<file path="config.mk">
export PLATFORM = asap7
export DESIGN_NAME = decoder_rr_scheduler
export DESIGN_NICKNAME = d
export VERILOG_FILES = /design/src/rtl/decoder_rr_scheduler_pkg.sv /design/src/rtl/rr_pick8.sv /design/src/rtl/decoder_rr_scheduler.sv
export SDC_FILE = /design/constraint.sdc
export NUM_CORES = 1
export LEC_CHECK = 0
export BUFFER_PORTS_ARGS = -buffer_cell BUFx2_ASAP7_75t_R
export CORE_ASPECT_RATIO = 0.8
export CORE_MARGIN = 0.5
export CORE_UTILIZATION = 60
export CORNER = TC
export DETAILED_ROUTE_END_ITERATION = 8
export MAX_ROUTING_LAYER = M5
export PLACE_DENSITY_LB_ADDON = 0.1
export SKIP_LAST_GASP = 1
export SYNTH_ARGS = -nofsm -noshare
export SYNTH_HDL_FRONTEND = slang
export SYNTH_SLANG_ARGS = --single-unit
</file>
<file path="constraint.sdc">
# times in ps, capacitances in fF
create_clock -name clk -period 380 [get_ports clk]
set_input_delay 19 -clock clk [delete_from_list [all_inputs] [get_ports clk]]
set_output_delay 19 -clock clk [all_outputs]
set_load 2 [all_outputs]
</file>
<file path="src/rtl/decoder_rr_scheduler_pkg.sv">
// Shared definitions for the decoder round-robin scheduler.
//   state_t : FSM state encoding (idle / grant / gap)
//   N_REQ   : number of requesters, one per decoder output line
//   SEL_W   : width of the decoder select bus
package decoder_rr_scheduler_pkg;

    localparam int unsigned N_REQ = 8;
    localparam int unsigned SEL_W = 3;

    typedef enum logic [1:0] {
        StIdle  = 2'd0,
        StGrant = 2'd1,
        StGap   = 2'd2
    } state_t;

endpackage

</file>
<file path="src/rtl/rr_pick8.sv">
// Combinational round-robin picker for 8 requesters.
//   req     in  8  request vector
//   ptr     in  3  highest-priority index for this pick
//   winner  out 3  first set bit of req scanning ptr, ptr+1, ... modulo 8
//   any_req out 1  at least one request is pending
module rr_pick8
    import decoder_rr_scheduler_pkg::*;
(
    input  logic [N_REQ-1:0] req,
    input  logic [SEL_W-1:0] ptr,
    output logic [SEL_W-1:0] winner,
    output logic             any_req
);

    logic             found;
    logic [SEL_W-1:0] idx;

    always_comb begin
        winner = '0;
        found  = 1'b0;
        idx    = '0;
        for (int i = 0; i < N_REQ; i++) begin
            // 3-bit addition wraps index 7 back to 0.
            idx = ptr + SEL_W'(i);
            if (!found && req[idx]) begin
                winner = idx;
                found  = 1'b1;
            end
        end
        any_req = |req;
    end

endmodule

</file>
<file path="src/rtl/decoder_rr_scheduler.sv">
// Round-robin scheduler sharing a 3-to-8 decoder between 8 requesters.
// Grants are bounded to MAX_HOLD cycles and always separated by one gap cycle.
//   clk     in  1  system clock, rising edge
//   rst     in  1  asynchronous active-high reset
//   req     in  8  level requests, req[i] for requester i
//   sel     out 3  decoder select {c1,c2,c3}, equals the granted index
//   en      out 1  decoder enable (e3), high only while granting
//   gnt     out 8  one-hot grant, gnt[i] = en & (sel == i)
//   busy    out 1  high while granting or in the gap cycle
//   timeout out 1  one-cycle pulse in the gap after a forced release
module decoder_rr_scheduler
    import decoder_rr_scheduler_pkg::*;
#(
    parameter int unsigned MAX_HOLD = 16,
    parameter int unsigned CNT_W    = 8
) (
    input  logic             clk,
    input  logic             rst,
    input  logic [N_REQ-1:0] req,
    output logic [SEL_W-1:0] sel,
    output logic             en,
    output logic [N_REQ-1:0] gnt,
    output logic             busy,
    output logic             timeout
);

    localparam logic [CNT_W-1:0] HoldLast = CNT_W'(MAX_HOLD - 1);

    state_t           state_q, state_d;
    logic [SEL_W-1:0] sel_q, sel_d;
    logic [SEL_W-1:0] ptr_q, ptr_d;
    logic [CNT_W-1:0] cnt_q, cnt_d;
    logic             timeout_q, timeout_d;

    logic [SEL_W-1:0] winner;
    logic             any_req;

    rr_pick8 u_pick (
        .req     (req),
        .ptr     (ptr_q),
        .winner  (winner),
        .any_req (any_req)
    );

    // State register.
    always_ff @(posedge clk or posedge rst) begin
        if (rst) begin
            state_q <= StIdle;
        end else begin
            state_q <= state_d;
        end
    end

    // Datapath registers: select, pointer, hold counter, timeout pulse.
    always_ff @(posedge clk or posedge rst) begin
        if (rst) begin
            sel_q     <= '0;
            ptr_q     <= '0;
            cnt_q     <= '0;
            timeout_q <= 1'b0;
        end else begin
            sel_q     <= sel_d;
            ptr_q     <= ptr_d;
            cnt_q     <= cnt_d;
            timeout_q <= timeout_d;
        end
    end

    // Next-state logic.
    always_comb begin
        state_d   = state_q;
        sel_d     = sel_q;
        ptr_d     = ptr_q;
        cnt_d     = cnt_q;
        timeout_d = 1'b0;
        unique case (state_q)
            StIdle, StGap: begin
                if (any_req) begin
                    state_d = StGrant;
                    sel_d   = winner;
                    cnt_d   = '0;
                end else begin
                    state_d = StIdle;
                end
            end
            StGrant: begin
                // A dropped request wins over the hold limit: no timeout pulse.
                if (!req[sel_q]) begin
                    state_d = StGap;
                    ptr_d   = sel_q + SEL_W'(1);
                end else if (cnt_q == HoldLast) begin
                    state_d   = StGap;
                    ptr_d     = sel_q + SEL_W'(1);
                    timeout_d = 1'b1;
                end else begin
                    cnt_d = cnt_q + CNT_W'(1);
                end
            end
            default: begin
                state_d = StIdle;
            end
        endcase
    end

    // Outputs depend on registers only.
    always_comb begin
        sel     = sel_q;
        en      = (state_q == StGrant);
        busy    = (state_q != StIdle);
        timeout = timeout_q;
        gnt     = '0;
        if (state_q == StGrant) begin
            gnt[sel_q] = 1'b1;
        end
    end

endmodule

</file>
==> reports/qor.txt, run 1 <==
I/O Buffers: 23
Crit path largest cell delay: 88 ps
YS warnings: 1
final setup violation count: 0
fillcell total: 271
list of most frequent post-synthesis cells: 23 x NAND2x1, 20 x OA211x2, 18 x INVx1, 17 x DFFASRHQNx1, 16 x OA21x2
outcome: finished clean
kind of critical path: reg2reg
most frequent cell on the critical path: OA211x2
DRC violations left: 0
RSZ-0062 raised after global routing: false
I/O pins: 24
WL M2: 225 µm
register area share after synthesis: 0.228
via count: 2347
Std-Cell Rows: 22
Synth Register Bits: 17
peak supply drop: 0.00758 V
clk_skew: 3.74 ps
max-slew violation count: 0
M4 Use GR: 0.0310
hold buffer count at CTS: 0
vias in the first global route: 2004
Avg WL per Cell: 1.90 µm
leakage: 22.2 nW
Syn Std Cell Area: 28.2 µm²
share of layout cells above drive strength 1: 0.419
pre-CTS setup slack: 22.9 ps
P per Cell Area: 21900 nW/µm²
Slew headroom: 0.536
CP bufs+invs: 1
Synth Instances: 230
crit-path leading delay family: compound AO/OA/AOI/OAI gates
Worst Setup End Kind: flop
critical path's slowest cell: DFFASRHQNx1
postcts setup bufs: 0
CTS tree: done
startpoint types: flop
Synth Area per Inst: 0.123 µm²
CP endpoint: sel[1]
global-route usage over all layers: 0.160
Synth Flop Type: DFFASRHQNx1
M2 GRT Util: 0.302
FF+latch area: 6.44 µm²
DIE AREA: 61.9 µm²
Num CTS Buffers: 3
worst-path maximum fanout: 14
Root Driver: BUFx2
pin count of the biggest net entering global routing: 18
Peak Freq: 2.74 GHz
worst-skew pair later-pin latency: 45 ps
r2r setup slk: 14 ps
Setup WS post-layout: 14.5 ps
M4 WL post-DR: 72 µm
1st-pass router iterations: 3
Slew @ Worst Pin: 149 ps
reg2reg path depth: 8
Critical path origin: ptr_q[1]
final hold viol count: 0
M3 Usage GRT: 0.249
Initial Utilization: 0.624
max_cap viols: 0
GRT Max-Usage Layer: M2
hpwl dp: 477 µm
layout net count: 278
min Tclk post-route: 366 ps
Area Overhead vs Synth: 11.6%
final wirelength: 591 µm
area of the multi-input gates: 19.2 µm²
Yosys top cell area share: 0.228
cell accounting for the most synthesized area: DFFASRHQNx1
first-pass GRT wire length: 961 µm
DR WL M3: 284 µm
Clock Sink Count: 17
crit path cell chain: BUFx3 > NAND2x1 > OA211x2 > OR3x1 > OA211x2 > AO221x1 > AO32x1 > OA31x2
global route overflow: 0
Resized Gates After CTS: 0
die height: 7.14 µm
maximum buffer depth of the clock tree: 2
CP required: 422 ps
clk slew on worst S/H paths: 31 ps
worst reg2reg path startpoint: ptr_q[1]
gpl congestion: 0.591
worst hold path type: in2async
worst hold slack: 3.93 ps
reg2reg end: sel[1]
CTS H-Tree Depth: 1
leading post-synthesis cells by cell area: DFFASRHQNx1 23%, OA211x2 8.3%, NAND2x1 7.1%, OA21x2 5.8%, AND2x2 4.6%
most frequent cell after synthesis: NAND2x1
number of cells on the critical path: 8
Arr. time, crit path: 408 ps
DP Area: 31.1 µm²
final non-filler cell area: 31.5 µm²
post-route ant nets: 0
Die W: 8.67 µm
vias per cell: 7.55
Core Box Area: 45.2 µm²
initial drt markers: 44
Fin Setup TNS: 0 ps
fin crit share: 0.962
Unique masters post-synth: 39
Async SR Flop Fraction: 1.00
ANT cells: 0
## sequential cells by signal, indices dropped and copies added, names as in the netlist
name and cells:
state_q 2, sel 3, cnt_q 8, ptr_q 3, timeout 1
## kinds of logic (layout without fill, tap and decap cells)
kind of cell,after synthesis,after routing,share of synthesized area
AO/OA/AOI/OAI,75,75,0.322
flip-flops,17,17,0.228
AND/OR/NAND/NOR,91,91,0.300
XOR/XNOR,10,10,0.0568
buffers and inverters,36,57,0.0914
other,1,17,0.00155
## per-layer routing
layer | part of all wire | up-vias
M7 | 0 | -
M6 | 0 | 0
M5 | 0.014 | 0
M4 | 0.12 | 16
M3 | 0.48 | 194
M2 | 0.38 | 1253
M1 | - | 884
## how the worst min path moves through the flow
stage,startpoint,to,slack [ps],depth (start not counted)
6_report,rst,cnt_q[5],4,2
5_1_grt,rst,cnt_q[5],7,2
4_1_cts,rst,cnt_q[5],5,2
3_5_place_dp,rst,cnt_q[5],59,2
3_3_place_gp,rst,cnt_q[5],58,2
2_1_floorplan,rst,cnt_q[0],32,1
## worst reg2reg max path, stage by stage (launching register included)
cell	delay [ps]
DFFASRHQNx1	88
BUFx3	46
NAND2x1	15
OA211x2	38
OR3x1	43
OA211x2	45
AO221x1	30
AO32x1	32
OA31x2	24
## power by group
| part | internal [W] | leakage (nW) | switching [W] |
|---|---|---|---|
| clock network | 0.0000192 | 0.512 | 0.0000175 |
| logic | 0.000271 | 19.0 | 0.000296 |
| registers | 0.0000647 | 2.74 | 0.0000202 |
| total | 0.000355 | 22.2 | 0.000334 |
## layout by cell type (no fill, tap or decap), types with 9 or more instances in the layout
cell type	n
BUFx3	9
OR3x1	12
AND2x2	15
AO21x1	9
INVx1	18
OA211x2	20
OAI21x1	10
NOR2x1	10
DFFASRHQNx1	17
AND3x1	9
OA21x2	16
NAND2x1	23
TIEHIx1	17
BUFx2	26
## area by class of cell
cell class                 count  area share
clock buffer                   4      0.0134
inverter                      21      0.0310
multi-input combinational    176       0.609
sequential                    17       0.205
tap                           44      0.0407
tie                           17      0.0236
timing repair buffer          32      0.0782
## through the flow
| stage | std cells | util | power, W |
|---|---|---|---|
| floorplan | 246 | - | 0.000597 |
| global placement | 307 | 0.687 | 0.000644 |
| detailed placement | 307 | 0.687 | 0.000648 |
| CTS | 311 | 0.697 | 0.000684 |
| global route | 311 | 0.697 | 0.000712 |
| finish | 311 | 0.697 | 0.000689 |
Power figures use the tool's default switching activity.
==> inputs of run 2 (changes only) <==
--- a/config.mk
+++ b/config.mk
@@ -5,12 +5,12 @@
 export SDC_FILE = /design/constraint.sdc
 export NUM_CORES = 1
 export LEC_CHECK = 0
-export BUFFER_PORTS_ARGS = -buffer_cell BUFx2_ASAP7_75t_R
 export CORE_ASPECT_RATIO = 0.8
 export CORE_MARGIN = 0.5
-export CORE_UTILIZATION = 60
+export CORE_UTILIZATION = 64
 export CORNER = TC
 export DETAILED_ROUTE_END_ITERATION = 8
+export DONT_BUFFER_PORTS = 1
 export MAX_ROUTING_LAYER = M5
 export PLACE_DENSITY_LB_ADDON = 0.1
 export SKIP_LAST_GASP = 1
==> run 2 against run 1 <==
First-iteration DRC count grew 39%. Critical path depth shrank 1. Worst setup slack gained 3.1 ps. Worst hold slack lost 0.41 ps. Critical path type unchanged. Total power shrank 3.1%. Sequential power shrank 2%.
==> reports/qor.txt, run 2 (synthesized netlist as in run 1, its figures left out) <==
CP required: 423 ps (was 422 ps)
DRC violations left: 0 (unchanged)
1st-pass router iterations: 4 (was 3)
maximum buffer depth of the clock tree: 2 (unchanged)
global-route usage over all layers: 0.167 (was 0.160)
max_cap viols: 0 (unchanged)
Slew headroom: 0.520 (was 0.536)
layout net count: 255 (was 278)
most frequent cell on the critical path: OA211x2 (unchanged)
critical path's slowest cell: DFFASRHQNx1 (unchanged)
Reg with most FFs: cnt_q (unchanged)
CTS tree: done (unchanged)
most frequent cells in the layout: 23 x NAND2x1, 20 x OA211x2, 18 x INVx1 (was 26 x BUFx2, 23 x NAND2x1, 20 x OA211x2)
worst hold path type: in2async (unchanged)
peak supply drop: 0.00715 V (was 0.00758 V)
Crit path largest cell delay: 95 ps (was 88 ps)
r2r setup slk: 18 ps (was 14 ps)
Die W: 8.43 µm (was 8.67 µm)
gpl congestion: 0.650 (was 0.591)
min Tclk post-route: 362 ps (was 366 ps)
vias per cell: 7.90 (was 7.55)
worst reg2reg path startpoint: ptr_q[0] (was ptr_q[1])
DP Area: 29.3 µm² (was 31.1 µm²)
fin crit share: 0.954 (was 0.962)
Clock Sink Count: 17 (unchanged)
P per Cell Area: 22400 nW/µm² (was 21900 nW/µm²)
ANT cells: 0 (unchanged)
Root Driver: BUFx2 (unchanged)
worst hold slack: 3.52 ps (was 3.93 ps)
number of flip-flops in the largest register: 8 (unchanged)
reg2reg path depth: 7 (was 8)
pin count of the biggest net entering global routing: 34 (was 18)
post-route ant nets: 0 (unchanged)
Area Overhead vs Synth: 5.58% (was 11.6%)
Initial Utilization: 0.678 (was 0.624)
Core Box Area: 41.6 µm² (was 45.2 µm²)
CTS H-Tree Depth: 1 (unchanged)
DIE AREA: 58.5 µm² (was 61.9 µm²)
most common cell after layout, fill and taps aside: NAND2x1 (was BUFx2)
Peak Freq: 2.76 GHz (was 2.74 GHz)
leakage: 20.2 nW (was 22.2 nW)
vias in the first global route: 2020 (was 2004)
max-slew violation count: 0 (unchanged)
die height: 6.94 µm (was 7.14 µm)
final wirelength: 584 µm (was 591 µm)
fillcell total: 245 (was 271)
initial drt markers: 61 (was 44)
worst-skew pair later-pin latency: 46 ps (was 45 ps)
final non-filler cell area: 29.8 µm² (was 31.5 µm²)
via count: 2260 (was 2347)
kind of critical path: reg2reg (unchanged)
RSZ-0062 raised after global routing: false (unchanged)
CP endpoint: sel[1] (unchanged)
crit path cell chain: INVx2 > OA211x2 > OR3x1 > OA211x2 > AO221x1 > AO32x1 > OA31x2 (was BUFx3 > NAND2x1 > OA211x2 > OR3x1 > OA211x2 > AO221x1 > AO32x1 > OA31x2)
Avg WL per Cell: 2.04 µm (was 1.90 µm)
clk slew on worst S/H paths: 33 ps (was 31 ps)
Num CTS Buffers: 3 (unchanged)
Fin Setup TNS: 0 ps (unchanged)
I/O Buffers: 0 (was 23)
share of layout cells above drive strength 1: 0.365 (was 0.419)
hpwl dp: 473 µm (was 477 µm)
global route overflow: 0 (unchanged)
startpoint types: flop (unchanged)
Critical path origin: ptr_q[0] (was ptr_q[1])
final hold viol count: 0 (unchanged)
Slew @ Worst Pin: 154 ps (was 149 ps)
first-pass GRT wire length: 950 µm (was 961 µm)
final setup violation count: 0 (unchanged)
Worst Setup End Kind: flop (unchanged)
outcome: finished clean (unchanged)
reg2reg end: sel[1] (unchanged)
Std-Cell Rows: 21 (was 22)
I/O pins: 24 (unchanged)
clk_skew: 5.24 ps (was 3.74 ps)
worst-path maximum fanout: 12 (was 14)
Arr. time, crit path: 406 ps (was 408 ps)
[run 2: cell count changes in the layout (fill, tap and decap cells not counted), sizes merged]
| cell | change |
|---|---|
| BUF | -23 |
[run 2: worst min path at each step]
stage               endpoint  slack (ps)  depth (start not counted)
global route        cnt_q[4]           8                          2
floorplan           cnt_q[0]          32                          1
finish              cnt_q[2]           4                          2
global placement    cnt_q[4]          39                          1
CTS                 cnt_q[6]           5                          2
detailed placement  cnt_q[4]          41                          1
[run 2: per-stage QoR]
step	cells	total power, W	util	worst slack (ps)
global route	286	0.000692	0.716	4.58
finish	286	0.000668	0.716	17.6
CTS	286	0.000664	0.716	17.7
floorplan	246	0.000597	-	45.2
global placement	281	0.000618	0.704	28.3
detailed placement	281	0.000628	0.704	20.9
[run 2: area by class of cell]
class | instances | area, µm² | area share
tie cells | 17 | 0.744 | 0.0249
clock buffers | 4 | 0.423 | 0.0142
repair buffers | 9 | 0.831 | 0.0279
multi-input cells | 176 | 19.2 | 0.643
flip-flops and latches | 17 | 6.44 | 0.216
inverters | 21 | 0.977 | 0.0328
well taps | 42 | 1.22 | 0.0411
[run 2: worst max-delay path, delay by kind of cell, from the launching register on]
kind	cells	cell delay, ps
buffers and inverters	1	37
AOI/OAI and AO/OA	5	187
and+or+nand+nor	1	41
DFF	1	95
[run 2: repair_timing]
item                      CTS  global route
setup buffers               0             0
gates resized for setup     0             0
hold buffers                1             0
hold endpoints to repair   17             0
[run 2: report_power, final]
part / switching, W / internal (W) / total, W / leakage [nW]
Sequential: 0.0000184 / 0.0000647 / 0.0000832 / 2.74
Combinational: 0.000290 / 0.000258 / 0.000548 / 17.0
Clock: 0.0000169 / 0.0000191 / 0.0000361 / 0.512
[run 2: metal layers]
metal  global-route usage  part of all wire  routed length, µm  up-vias
M2                  0.316              0.36                211     1224
M4                 0.0307              0.12                 68       16
M5                 0.0156             0.017                 10        0
M6                      -                 0                  0        0
M7                      -                 0                  0        -
M1                      -                 -                  -      838
M3                  0.261              0.50                293      182
==> inputs of run 3 (changes only) <==
--- a/config.mk
+++ b/config.mk
@@ -7,8 +7,9 @@
 export LEC_CHECK = 0
 export CORE_ASPECT_RATIO = 0.8
 export CORE_MARGIN = 0.5
-export CORE_UTILIZATION = 64
+export CORE_UTILIZATION = 65
 export CORNER = TC
+export CTS_BUF_LIST = BUFx2_ASAP7_75t_R BUFx4_ASAP7_75t_R BUFx8_ASAP7_75t_R
 export DETAILED_ROUTE_END_ITERATION = 8
 export DONT_BUFFER_PORTS = 1
 export MAX_ROUTING_LAYER = M5
==> run 3 against run 2 <==
Worst hold slack better by 0.99 ps. Sequential share of layout area grew 0.096 points. Via count shrank 2.3%. Sequential power is 4.1% higher. Critical path depth is 1 higher. Clock power fell by 25%. Combinational power hardly changed. Register-to-register slack worse by 2 ps. Die area down 1.3%. Total power decreased by 1.2%. Design area fell by 0.44%. Critical path type unchanged. Highest routed layer unchanged.
==> reports/qor.txt, run 3 (synthesized netlist as in run 1, its figures left out) <==
clk_skew: 3.53 ps (was 5.24 ps)
maximum buffer depth of the clock tree: 2 (unchanged)
crit path cell chain: BUFx6f > NOR2x1 > XNOR2x2 > OR3x2 > OA221x2 > OA211x2 > AO221x1 > AO31x2 (was INVx2 > OA211x2 > OR3x1 > OA211x2 > AO221x1 > AO32x1 > OA31x2)
number of flip-flops in the largest register: 8 (unchanged)
gpl congestion: 0.654 (was 0.650)
RSZ-0062 raised after global routing: false (unchanged)
Reg with most FFs: cnt_q (unchanged)
startpoint types: flop (unchanged)
most frequent cells in the layout: 23 x NAND2x1, 20 x OA211x2, 18 x INVx1 (unchanged)
final core occ: 0.718 (was 0.716)
pre-CTS setup slack: 25.4 ps (was 20.9 ps)
most common cell after layout, fill and taps aside: NAND2x1 (unchanged)
ANT cells: 0 (unchanged)
final wirelength: 572 µm (was 584 µm)
Core Box Area: 41.3 µm² (was 41.6 µm²)
critical path's slowest cell: DFFASRHQNx1 (unchanged)
Initial Utilization: 0.683 (was 0.678)
vias in the first global route: 1907 (was 2020)
layout net count: 255 (unchanged)
Die W: 8.37 µm (was 8.43 µm)
Std-Cell Rows: 21 (unchanged)
postcts setup bufs: 0 (unchanged)
worst-skew pair later-pin latency: 45 ps (was 46 ps)
initial drt markers: 76 (was 61)
first-pass GRT wire length: 927 µm (was 950 µm)
share of layout cells above drive strength 1: 0.365 (unchanged)
I/O Buffers: 0 (unchanged)
Resized Gates After CTS: 0 (unchanged)
CTS tree: done (unchanged)
die height: 6.90 µm (was 6.94 µm)
worst hold path type: in2async (unchanged)
Worst Setup End Kind: flop (unchanged)
Setup WS post-layout: 15.1 ps (was 17.6 ps)
Clock Sink Count: 17 (unchanged)
I/O pins: 24 (unchanged)
CTS H-Tree Depth: 1 (unchanged)
Num CTS Buffers: 3 (unchanged)
Avg WL per Cell: 2.00 µm (was 2.04 µm)
worst hold slack: 4.51 ps (was 3.52 ps)
vias per cell: 7.72 (was 7.90)
peak supply drop: 0.00743 V (was 0.00715 V)
Crit path largest cell delay: 64 ps (was 95 ps)
DIE AREA: 57.7 µm² (was 58.5 µm²)
Slew @ Worst Pin: 146 ps (was 154 ps)
hpwl dp: 463 µm (was 473 µm)
dpl cells: 281 (unchanged)
DRC violations left: 0 (unchanged)
hold buffer count at CTS: 1 (unchanged)
Area Overhead vs Synth: 5.11% (was 5.58%)
global-route usage over all layers: 0.165 (was 0.167)
leakage: 20.0 nW (was 20.2 nW)
Root Driver: BUFx2 (unchanged)
Fin Setup TNS: 0 ps (unchanged)
max_cap viols: 0 (unchanged)
clk slew on worst S/H paths: 29 ps (was 33 ps)
CP required: 422 ps (was 423 ps)
P per Cell Area: 22200 nW/µm² (was 22400 nW/µm²)
pin count of the biggest net entering global routing: 34 (unchanged)
worst-path maximum fanout: 33 (was 12)
via count: 2208 (was 2260)
final hold viol count: 0 (unchanged)
outcome: finished clean (unchanged)
final setup violation count: 0 (unchanged)
max-slew violation count: 0 (unchanged)
post-route ant nets: 0 (unchanged)
fin crit share: 0.960 (was 0.954)
kind of critical path: reg2reg (unchanged)
Arr. time, crit path: 407 ps (was 406 ps)
Final Instance Count excl. Fillers: 286 (unchanged)
global route overflow: 0 (unchanged)
min Tclk post-route: 365 ps (was 362 ps)
1st-pass router iterations: 4 (unchanged)
Slew headroom: 0.543 (was 0.520)
Peak Freq: 2.74 GHz (was 2.76 GHz)
-- run 3: layer usage --
layer,track usage,share of wire,wire (µm)
M2,0.335,0.38,216
M3,0.217,0.45,255
M4,0.0560,0.16,89
M5,0.0180,0.017,10
M6,-,0,0
M7,-,0,0
-- run 3: critical path: cells and delay by family, from the launching register on --
| family | cells | cell delay [ps] |
|---|---|---|
| AO/OA/AOI/OAI | 4 | 128 |
| XOR/XNOR | 1 | 48 |
| buffers and inverters | 1 | 32 |
| flip-flops | 1 | 64 |
| AND/OR/NAND/NOR | 2 | 76 |
-- run 3: path summary, 6_finish.rpt --
check	from	slack [ps]	to	depth (start not counted)
worst max-delay path	ptr_q[1]	15	sel[0]	8
worst min-delay path	rst	5	cnt_q[2]	2
worst max register to register	ptr_q[1]	15	sel[0]	8
worst min register to register	cnt_q[5]	73	cnt_q[5]	2
max in group asynchronous	rst	347	cnt_q[5]	2
min in group clk	req[7]	23	cnt_q[5]	3
-- run 3: power breakdown --
group          switching, W  leakage, nW  internal, W
sequential        0.0000218         2.74    0.0000648
clock             0.0000163        0.273    0.0000107
combinational      0.000288         17.0     0.000258
-- run 3: stage by stage --
step,cell area [µm²],total power (W)
after floorplan,28.9,0.000597
after global placement,29.3,0.000620
after detailed placement,29.3,0.000628
after CTS,29.7,0.000654
after global routing,29.7,0.000682
final,29.7,0.000660
-- run 3: layout make-up --
cell class / count / area, µm²
Tie cell: 17 / 0.744
Inverter: 21 / 0.977
Timing Repair Buffer: 9 / 0.831
Fill cell: 233 / 11.6
Tap cell: 42 / 1.22
Sequential cell: 17 / 6.44
Multi-Input combinational cell: 176 / 19.2
Clock buffer: 4 / 0.292
